--- src/rtl/boot_loader.sv ---
// rtl/boot_loader.sv - power-up rom-to-ram data image copier that holds top_core in reset until the copy completes; optional readback pass under BOOT_VERIFY_EN
module boot_loader #(
  parameter int                XLEN       = 32,
  parameter int                AWIDTH     = 12,
  parameter logic [AWIDTH-1:0] SRC_BASE   = 'h800,
  parameter logic [AWIDTH-1:0] DST_BASE   = 'h000,
  parameter int                COPY_BYTES = 'h800
) (
  input  logic              clk,
  input  logic              rst_n,
  output logic              core_rst_n,
  output logic              busy,
  output logic              done,
  output logic              boot_err,
  input  logic [AWIDTH-1:0] core_inst_addr,
  output logic [AWIDTH-1:0] rom_addr,
  input  logic [XLEN-1:0]   rom_data,
  input  logic [AWIDTH-1:0] core_addr,
  input  logic [XLEN-1:0]   core_wdata,
  input  logic [2:0]        core_we,
  output logic [AWIDTH-1:0] ram_addr,
  output logic [XLEN-1:0]   ram_wdata,
  output logic [2:0]        ram_we,
  input  logic [XLEN-1:0]   ram_rdata
);

`ifdef BOOT_VERIFY_EN
  typedef enum logic [2:0] {S_INIT, S_FETCH, S_STORE, S_VRD, S_VCMP, S_RELEASE, S_RUN} state_t;
`else
  typedef enum logic [2:0] {S_INIT, S_FETCH, S_STORE, S_RELEASE, S_RUN} state_t;
`endif

  // offset of the final word; only meaningful when COPY_BYTES is nonzero
  localparam logic [AWIDTH-1:0] LAST_OFF = AWIDTH'((COPY_BYTES >= 4) ? COPY_BYTES - 4 : 0);
  localparam logic [AWIDTH-1:0] WORD     = AWIDTH'(4);

  state_t            state, state_nxt;
  logic [AWIDTH-1:0] off, off_nxt;

  // state, offset and the registered core-control outputs
  always_ff @(posedge clk) begin
    if (!rst_n) begin
      state      <= S_INIT;
      off        <= '0;
      core_rst_n <= 1'b0;
      busy       <= 1'b1;
      done       <= 1'b0;
    end else begin
      state <= state_nxt;
      off   <= off_nxt;
      if (state == S_RUN) begin
        core_rst_n <= 1'b1;
        busy       <= 1'b0;
        done       <= 1'b1;
      end
    end
  end

  // next state and memory-port steering: copier owns the ports until RUN
  always_comb begin
    state_nxt = state;
    off_nxt   = off;
    rom_addr  = SRC_BASE;
    ram_addr  = DST_BASE;
    ram_wdata = rom_data;
    ram_we    = 3'b000;
    case (state)
      S_INIT: begin
        state_nxt = (COPY_BYTES != 0) ? S_FETCH : S_RELEASE;
      end
      S_FETCH: begin
        rom_addr  = SRC_BASE + off;
        state_nxt = S_STORE;
      end
      S_STORE: begin
        ram_addr = DST_BASE + off;
        ram_we   = 3'b110;
        if (off == LAST_OFF) begin
          off_nxt = '0;
`ifdef BOOT_VERIFY_EN
          state_nxt = S_VRD;
`else
          state_nxt = S_RELEASE;
`endif
        end else begin
          off_nxt   = off + WORD;
          state_nxt = S_FETCH;
        end
      end
`ifdef BOOT_VERIFY_EN
      S_VRD: begin
        rom_addr  = SRC_BASE + off;
        ram_addr  = DST_BASE + off;
        state_nxt = S_VCMP;
      end
      S_VCMP: begin
        rom_addr = SRC_BASE + off;
        ram_addr = DST_BASE + off;
        if (off == LAST_OFF) begin
          off_nxt   = '0;
          state_nxt = S_RELEASE;
        end else begin
          off_nxt   = off + WORD;
          state_nxt = S_VRD;
        end
      end
`endif
      S_RELEASE: begin
        state_nxt = S_RUN;
      end
      S_RUN: begin
        rom_addr  = core_inst_addr;
        ram_addr  = core_addr;
        ram_wdata = core_wdata;
        ram_we    = core_we;
      end
      default: begin
        state_nxt = S_INIT;
      end
    endcase
    if (!rst_n) ram_we = 3'b000;
  end

`ifdef BOOT_VERIFY_EN
  // sticky flag: any readback word differing from its rom source
  always_ff @(posedge clk) begin
    if (!rst_n) begin
      boot_err <= 1'b0;
    end else if (state == S_VCMP && ram_rdata != rom_data) begin
      boot_err <= 1'b1;
    end
  end
`else
  assign boot_err = 1'b0;
  logic unused_rdata;
  assign unused_rdata = ^ram_rdata;
`endif

  // simulation-only sanity checks on the copy size
  always_ff @(posedge clk) begin
    assert (COPY_BYTES % 4 == 0);
    assert (COPY_BYTES <= (1 << AWIDTH));
  end

endmodule

--- config.mk ---
export PLATFORM = ihp-sg13g2
export DESIGN_NAME = boot_loader
export DESIGN_NICKNAME = d
export VERILOG_FILES = /design/src/rtl/boot_loader.sv
export SDC_FILE = /design/constraint.sdc
export NUM_CORES = 1
export LEC_CHECK = 0
export BUFFER_PORTS_ARGS = -buffer_cell sg13g2_buf_1
export CAP_MARGIN = 20
export CELL_PAD_IN_SITES_DETAIL_PLACEMENT = 0
export CELL_PAD_IN_SITES_GLOBAL_PLACEMENT = 1
export CORE_UTILIZATION = 25
export DETAILED_ROUTE_END_ITERATION = 8
export PLACE_DENSITY_LB_ADDON = 0.25
export SKIP_CTS_REPAIR_TIMING = 1
export SKIP_LAST_GASP = 1
export SLEW_MARGIN = 20
export SYNTH_ARGS = -nofsm -noshare
export SYNTH_HDL_FRONTEND = slang
export SYNTH_SLANG_ARGS = --single-unit
--- constraint.sdc ---
create_clock -name clk -period 1.9 [get_ports clk]
set_input_delay 0.095 -clock clk [delete_from_list [all_inputs] [get_ports clk]]
set_output_delay 0.095 -clock clk [all_outputs]
set_load 0.1 [all_outputs]
Word-level counts from Yosys, hierarchy flattened. Cells that the tools add are included.

Bits in registers: 17. Output and inout port bits: 63.

Add/sub/neg operators: 2. Equal/unequal tests: 5. Multiplexer cells: 8. Reductions and logical operators: 1.

Operators with widths (count): $pmux W12 S2 (2); $mux W32 (1); $pmux W3 S5 (1); $add A12 B12 Y12 const A (1); $add A12 B3 Y12 const B (1); $eq A12 B11 Y1 const B (1); $mux W12 (1); $eq A3 B2 Y1 const B (2); $pmux W3 S2 (1); $eq A3 B1 Y1 const B (1); $eq A3 B3 Y1 const B (1); $logic_not A3 Y1 (1); $mux W3 (1); $mux W2 (1).

Longest topological paths before layout. Gate-level depths: netlist of the first run.

Word-level depth: 3. Depth in mapped cells: 6.

Worst setup path after synthesis of the first run. Ideal clock, no wire load.

Path kind: flip-flop to output port. From: register state[2]. To: output ram_we[1]. Data arrival time: 1341 ps. Setup slack: 464 ps. Cell stages (with the launch flop): 7. Path buffers: 2. Path through: dfrbpq_1 or2_2 buf_2 nor2_1 buf_2 a21oi_1 nor2b_1.

Cells in the longest elaborated chain, start to end: 3. Elaborated cells on any way between the ends: 4.

Ends and longest elaborated chain: start: declaration (RTL line 37) `state_t state, state_nxt;`; start signal: assignment (RTL line 49) `state <= state_nxt;`; $eq A3 B3 Y1 or $eq A3 B2 Y1 (tied branches) (RTL line 67) `case (state)`; $pmux W3 S2 (*) (RTL line 67); $mux W3 (*) (RTL line 121) `if (!rst_n) ram_we = 3'b000;`; end: declaration (RTL line 23) `output logic [2:0] ram_we,`.

Every way passes the cells marked *; elsewhere a longest branch is shown, timed or not.

Worst setup path in the final report of the first run.
From: register state[1]. To: output ram_addr[8].

Cells in the longest elaborated chain, start to end: 2. Elaborated cells on any way between the ends: 3.

Ends and longest elaborated chain: $eq A3 B3 Y1 or $eq A3 B2 Y1 (tied branches) (RTL line 67); $pmux W12 S2 (*) (RTL line 67); end: declaration (RTL line 21) `output logic [AWIDTH-1:0] ram_addr,`.

Marked as above.

==> results.cfg, run 1 <==
[run_status]
status = finished, final reports clean

[floorplanning]
initial_utilization_pct = 26.0
die_h_um = 133
rows = 25
core_um2 = 9210
dieArea_um2 = 17700
io_pins = 188
tap_cells = 0
dieWidth_um = 133

[clocking]
cts_made_buffers = 5
cts_tree = built
root_buffer = buf_4
htreeDepth = 2
clk_pin_slew_ps = 40
clk_path_buf_depth = 2
clkSinkCount = 15
clock_latency_ps = 180

[layout]
area_growth_pct = 62.3
fillCellCount = 610
nets = 471
final_cell_mix = buf_1 (134), mux2_1 (32), inv_1 (25)
final_layout_size_suffix_gt1_share_pct = 13.6
design_area_um2 = 3890
final_common_cell = buf_1
antennaDiodeCount = 0

[setup_path]
max_stage_delay_ps = 230
crit_type = reg -> out
crit_family = buffers and inverters
slowest_stage = and3_1
start_kind = flip-flop
path_buf_inv = 6
cp_data_required_time_ps = 1800
path_cells = inv_2 -> and3_1 -> buf_1 -> buf_2 -> buf_1 -> a22oi_1 -> inv_1 -> buf_2
end_kind = output pin
r2r_setup_slack_ps = 730
worstPathArrival_ps = 1560
critPathMaxFanout = 8

[synth]
synth_seq_cells = 15
syn_area_um2 = 2400
ys_warn_count = 1
syn_area_per_cell_um2 = 14.4
synth-seq-area-share_pct = 30.7
synth_cell_types = 25
synthCells = 166

[placement]
dp_hpwl_um = 7700
portBuffers = 154
gp_congestion = 0.522
placed_area_um2 = 3810

[global_route]
grt_start_max_net_pins = 9
grt_pass1_wl_um = 12300
antenna_found_initial = 0
track_usage_pct = 6.36
overflow = 0
first_global_vias = 1714

[timing]
drv_fanout = 0
finalMaxSlewViolations = 0
setup_tns_ps = 0
rsz0062_at_grt = false
fmax_mhz = 606
finalCriticalPeriod_ps = 1650
worst_pin_slew_ps = 451
period_share_pct = 86.9
timing.final.hold_violations = 0
setup_viol = 0
relSlewSlack_pct = 82.0
clock_skew_ps = 2.45

[route]
first_pass_iters = 4
drt-metal2-wl_um = 4040
viasPerCell = 4.73
vias = 1632
metal3_length_um = 4550
antenna_left = 0
drc_errors = 0
dr_wl_metal4_um = 15
finalWirelength_um = 8610
drt_iter0_markers = 23
wl_per_cell_um = 25.0

[power_and_ir_drop]
p_leak_nw = 346
irDropWorstVdd_uv = 3070
total_power_w = 0.000937
powerDensity_nw_per_um2 = 241

[worst_hold_path]
hold_class = in -> reg

[run]
cap_violations = 0
==> per-layer routing <==
metal	track usage [%]	up-vias	part of all wire (%)
Metal1	-	922	-
Metal4	0	2	0.17
Metal2	14.2	703	47
Metal5	0	-	0.012
Metal3	11.5	5	53
==> cell usage after synthesis <==
library cell	count	share of area, %
inv_1	24	5.5
nor3_1	3	1.1
tiehi	1	0.30
mux2_1	32	24
or2_2	1	0.45
a22oi_1	20	9.1
nand3b_1	2	1.1
and3_1	2	1.1
nand3_1	3	1.1
xor2_1	4	2.4
inv_2	1	0.30
and2_1	14	5.3
nand4_1	3	1.4
nor2b_1	3	1.1
nor4_2	1	0.91
nand2_1	5	1.5
tielo	1	0.30
buf_2	8	3.0
nor2_1	4	1.2
dfrbpq_1	15	31
a21oi_1	3	1.1
nor4_1	3	1.4
buf_1	6	1.8
o21ai_1	3	1.1
xnor2_1	4	2.4
==> through the flow <==
stage | hold WS [ps] | setup slack (ps) | cells | util, %
after floorplan | 270 | 464 | 180 | -
after global placement | 289 | 424 | 339 | 41.4
after detailed placement | 293 | 448 | 339 | 41.4
after CTS | 153 | 230 | 345 | 42.2
after global routing | 188 | 105 | 345 | 42.2
final | 157 | 249 | 345 | 42.2
==> sequential cells by signal (all words and copies together), names as in the netlist <==
register  flops
off          10
busy          1
done          1
state         3
==> logic make-up (layout without fill, tap and decap cells) <==
group                     Yosys count  after routing  share of synthesized area [%]
AOI/OAI and AO/OA                  26             26                           11.3
xor gates and xnor gates            8              8                           4.85
buffers and inverters              39            204                           10.6
DFF                                15             15                           30.7
muxes                              32             32                           24.3
other                               2             16                          0.606
and+or+nand+nor                    44             44                           17.7
==> cell type report <==
| cell class | count | area, um2 | share of cell area [%] |
|---|---|---|---|
| multi-input combinational | 110 | 1390 | 35.8 |
| clock buffer | 5 | 72.6 | 1.87 |
| tie | 16 | 116 | 2.99 |
| clock inverter | 1 | 5.44 | 0.140 |
| sequential | 15 | 735 | 18.9 |
| inverter | 25 | 138 | 3.55 |
| timing repair buffer | 173 | 1430 | 36.8 |
==> worst reg2reg max path: stages, from the launching register on <==
cell and delay (ps):
dfrbpq_1 210, or2_2 180, nor2_1 280, buf_1 190
xor2_1 110, and2_1 90
==> worst paths after layout <==
path                                       startpoint                    to  depth (start not counted)
worst min-delay path                            rst_n     done$_SDFFE_PN0P_                          3
worst max-delay path            state[1]$_SDFFE_PN0N_           ram_addr[8]                          8
worst max register to register  state[2]$_SDFFE_PN0N_   off[2]$_SDFFE_PN0P_                          5
worst min register to register   off[11]$_SDFFE_PN0P_  off[11]$_SDFFE_PN0P_                          2
==> power by group <==
| part | switching (W) | internal, W |
|---|---|---|
| Combinational | 0.000237 | 0.0000912 |
| Sequential | 0.00000392 | 0.000431 |
| Clock | 0.0000758 | 0.0000978 |
| Total | 0.000317 | 0.000620 |
Power figures use the tool's default switching activity.
==> run 2, diff against run 1 <==
--- a/config.mk
+++ b/config.mk
@@ -9,7 +9,7 @@
 export CAP_MARGIN = 20
 export CELL_PAD_IN_SITES_DETAIL_PLACEMENT = 0
 export CELL_PAD_IN_SITES_GLOBAL_PLACEMENT = 1
-export CORE_UTILIZATION = 25
+export CORE_UTILIZATION = 23
 export DETAILED_ROUTE_END_ITERATION = 8
 export PLACE_DENSITY_LB_ADDON = 0.25
 export SKIP_CTS_REPAIR_TIMING = 1
==> constraint.sdc (replaced) <==
create_clock -name clk -period 1.8 [get_ports clk]
set_input_delay 0.09 -clock clk [delete_from_list [all_inputs] [get_ports clk]]
set_output_delay 0.09 -clock clk [all_outputs]
set_load 0.1 [all_outputs]
==> run 2 against run 1 <==
Effect of this change: routed wire length is 1.4% lower; cell count shrank 0.58%; sequential cell count is the same; sequential power is 5.7% higher; total power grew 3.9%; critical endpoint is now ram_wdata[8]; highest routed layer is now Metal4.
==> results.cfg, run 2 (same netlist as run 1, synthesis figures left out) <==
[timing]
setup_tns_ps = 0
finalMaxSlewViolations = 0
drv_fanout = 0
clock_skew_ps = 1.81
fmax_mhz = 611
timing.final.hold_violations = 0
period_share_pct = 90.9
finalCriticalPeriod_ps = 1640
worst_pin_slew_ps = 437
relSlewSlack_pct = 82.6
rsz0062_at_grt = false
setup_viol = 0

[clocking]
clk_pin_slew_ps = 30
clkSinkCount = 15
clk_path_buf_depth = 2
clock_latency_ps = 180
root_buffer = buf_4
cts_made_buffers = 5
cts_tree = built
htreeDepth = 2

[global_route]
track_usage_pct = 5.96
grt-busiest-layer = Metal2
grt_pass1_wl_um = 12300
metal4_usage_pct = 0
first_global_vias = 1698
gr-usage-metal2_pct = 13.4
grt_start_max_net_pins = 9
antenna_found_initial = 0
globalRoutemetal3Util_pct = 10.7
overflow = 0

[layout]
final_cell_mix = buf_1 (144), mux2_1 (32), buf_2 (27)
area_growth_pct = 56.5
fillCellCount = 683
nets = 469
final_layout_size_suffix_gt1_share_pct = 10.2
antennaDiodeCount = 0
largest_registers = off x10, state x3
design_area_um2 = 3750
fin_cells = 343
largest_reg_flops = 10
final_common_cell = buf_1
top_register = off

[route]
first_pass_iters = 4
drc_errors = 0
wl_per_cell_um = 24.7
finalWirelength_um = 8490
drt_iter0_markers = 24
vias = 1650
antenna_left = 0
viasPerCell = 4.81

[setup_path]
crit_type = reg -> out
end_kind = output pin
cp_data_required_time_ps = 1710
worstPathArrival_ps = 1550
crit_start = state[1]$_SDFFE_PN0N_
start_kind = flip-flop
critPathMaxFanout = 8
r2r_setup_slack_ps = 680
r2r-start = off[2]$_SDFFE_PN0P_

[floorplanning]
dieArea_um2 = 18800
core_um2 = 10000
dieWidth_um = 137
die_h_um = 137
io_pins = 188
rows = 26
initial_utilization_pct = 23.9
tap_cells = 0

[power_and_ir_drop]
irDropWorstVdd_uv = 2430
total_power_w = 0.000974
powerDensity_nw_per_um2 = 260
p_leak_nw = 401

[placement]
gp_congestion = 0.618
placed_area_um2 = 3670
placed_cells_incl_taps = 337
portBuffers = 154
dp_hpwl_um = 7500

[worst_hold_path]
hold_class = in -> reg
hold_start = rst_n

[run]
cap_violations = 0

[run_status]
status = finished, final reports clean
-- run 2: final cells by class --
class                      count  area [um2]  area share [%]
sequential                    15         735            19.6
clock inverter                 1        5.44           0.145
clock buffer                   5        72.6            1.94
inverter                      25         138            3.68
tie                           16         116            3.10
timing repair buffer         171        1290            34.4
multi-input combinational    110        1390            37.1
-- run 2: worst max-delay path: stages, from the launching register on --
cell and delay (ps):
dfrbpq_1 220, inv_2 90, and3_1 190, buf_2 150, buf_1 210, mux2_1 200, buf_1 300
-- run 2: per-stage QoR --
stage | util (%) | hold WS [ps] | worst slack (ps)
finish | 37.5 | 150 | 163
global route | 37.5 | 161 | 27.3
CTS | 37.5 | 145 | 134
detailed placement | 36.7 | 295 | 344
global placement | 36.7 | 288 | 335
floorplan | - | 270 | 369
-- run 2: path summary, 6_finish.rpt --
path / depth (start not counted) / to
hold / removal: 3 / done$_SDFFE_PN0P_
setup / recovery: 6 / ram_wdata[8]
setup reg to reg: 4 / off[8]$_SDFFE_PN0P_
hold reg to reg: 2 / busy$_SDFFE_PN1P_
-- run 2: routing by layer --
| layer | up-vias | routed length [um] |
|---|---|---|
| Metal5 | - | 0 |
| Metal4 | 0 | 120 |
| Metal3 | 16 | 4260 |
| Metal2 | 717 | 4110 |
| Metal1 | 917 | - |
-- run 2: power by group --
part | internal [W] | switching (W)
registers | 0.000455 | 0.00000440
logic | 0.0000831 | 0.000246
clock network | 0.000103 | 0.0000806
==> run 3, diff against run 2 <==
--- a/config.mk
+++ b/config.mk
@@ -5,12 +5,12 @@
 export SDC_FILE = /design/constraint.sdc
 export NUM_CORES = 1
 export LEC_CHECK = 0
-export BUFFER_PORTS_ARGS = -buffer_cell sg13g2_buf_1
 export CAP_MARGIN = 20
 export CELL_PAD_IN_SITES_DETAIL_PLACEMENT = 0
 export CELL_PAD_IN_SITES_GLOBAL_PLACEMENT = 1
-export CORE_UTILIZATION = 23
+export CORE_UTILIZATION = 44
 export DETAILED_ROUTE_END_ITERATION = 8
+export DONT_BUFFER_PORTS = 1
 export PLACE_DENSITY_LB_ADDON = 0.25
 export SKIP_CTS_REPAIR_TIMING = 1
 export SKIP_LAST_GASP = 1
==> constraint.sdc (replaced) <==
create_clock -name clk -period 1.94 [get_ports clk]
set_input_delay 0.097 -clock clk [delete_from_list [all_inputs] [get_ports clk]]
set_output_delay 0.097 -clock clk [all_outputs]
set_load 0.1 [all_outputs]
==> run 3 against run 2 <==
Effect of this change: combinational power down 20%; sequential cell count unchanged; design area down 25%; setup slack better by 84 ps; critical endpoint is now ram_wdata[23]; largest cell class unchanged; highest routed layer unchanged.
==> results.cfg, run 3 (same netlist as run 1, synthesis figures left out) <==
[route]
viasPerCell = 6.38
wl_per_cell_um = 37.8
finalWirelength_um = 7790
antenna_left = 0
vias = 1315
drt-metal2-wl_um = 4050
drc_errors = 0
metal3_length_um = 3650
dr_wl_metal4_um = 83
first_pass_iters = 4
drt_iter0_markers = 55

[worst_hold_path]
hold_class = in -> reg

[floorplanning]
core_um2 = 5270
die_h_um = 109
rows = 19
dieWidth_um = 109
tap_cells = 0
io_pins = 188
dieArea_um2 = 11800
initial_utilization_pct = 45.4

[setup_path]
cp_data_required_time_ps = 1840
end_kind = output pin
worstPathArrival_ps = 1600
critPathMaxFanout = 8
crit_type = reg -> out
start_kind = flip-flop

[power_and_ir_drop]
powerDensity_nw_per_um2 = 305
p_leak_nw = 170
irDropWorstVdd_uv = 3270

[layout]
top_register = off
fillCellCount = 286
antennaDiodeCount = 0
seq_area_um2 = 735
largest_reg_flops = 10
largest_registers = off x10, state x3
fin_cells = 206
final_cell_mix = mux2_1 (32), inv_1 (25), a22oi_1 (20)
area_growth_pct = 17.5
multi_input_area_um2 = 1390
final_common_cell = mux2_1
final_layout_size_suffix_gt1_share_pct = 11.7
nets = 332

[placement]
dp_hpwl_um = 6700
placed_cells_incl_taps = 196
portBuffers = 0
gp_congestion = 0.717

[timing]
whs_ps = 14.1
relSlewSlack_pct = 82.3
timing.final.hold_violations = 0
worst_pin_slew_ps = 445
rsz0062_at_grt = false
finalMaxSlewViolations = 0
clock_skew_ps = 5.29
finalCriticalPeriod_ps = 1690
drv_fanout = 0
setup_viol = 0
setup_tns_ps = 0
period_share_pct = 87.3
fmax_mhz = 591

[clocking]
root_buffer = buf_4
htreeDepth = 2
clk_path_buf_depth = 2
cts_made_buffers = 5
clkSinkCount = 15
clk_pin_slew_ps = 30
cts_tree = built
clock_latency_ps = 180

[global_route]
first_global_vias = 1183
antenna_found_initial = 0
track_usage_pct = 8.46
grt_start_max_net_pins = 20
grt_pass1_wl_um = 10700
overflow = 0

[run]
cap_violations = 0

[run_status]
status = finished, final reports clean
run 3: critical path: stages (launching register included):
cell,delay (ps)
dfrbpq_1,220
inv_2,90
and3_1,250
buf_1,230
buf_1,190
mux2_1,430
run 3: per-layer routing:
metal | GRT usage, % | part of all wire [%]
Metal2 | 21.7 | 52
Metal3 | 13.2 | 47
Metal4 | 0 | 1.1
Metal5 | 0 | 0
run 3: final timing paths:
kind | end | slack (ps) | start | depth (start not counted)
min reg2reg | off[11]$_SDFFE_PN0P_ | 300 | off[11]$_SDFFE_PN0P_ | 2
min | state[1]$_SDFFE_PN0N_ | 10 | rst_n | 2
max reg2reg | off[2]$_SDFFE_PN0P_ | 690 | state[2]$_SDFFE_PN0N_ | 5
max | ram_wdata[23] | 250 | state[1]$_SDFFE_PN0N_ | 5
run 3: where the power goes:
part,total [W],internal (W),switching [W]
combinational,0.000263,0.0000497,0.000213
sequential,0.000428,0.000423,0.00000577
clock,0.000168,0.0000957,0.0000721
run 3: layout make-up:
class | count | share of cell area [%]
Clock buffer | 5 | 2.58
Clock inverter | 1 | 0.193
Inverter | 25 | 4.90
Multi-Input combinational cell | 110 | 49.5
Sequential cell | 15 | 26.1
Tie cell | 16 | 4.13
Timing Repair Buffer | 34 | 12.6
run 3: through the flow:
step                      area [um2]  util [%]  power, W  setup slack (ps)
after global placement          2670      50.6  0.000686               481
after CTS                       2750      52.1  0.000855               235
after detailed placement        2670      50.6  0.000688               437
after floorplan                 2500         -  0.000661               502
final                           2810      53.4  0.000859               247
after global routing            2810      53.4  0.000890               116
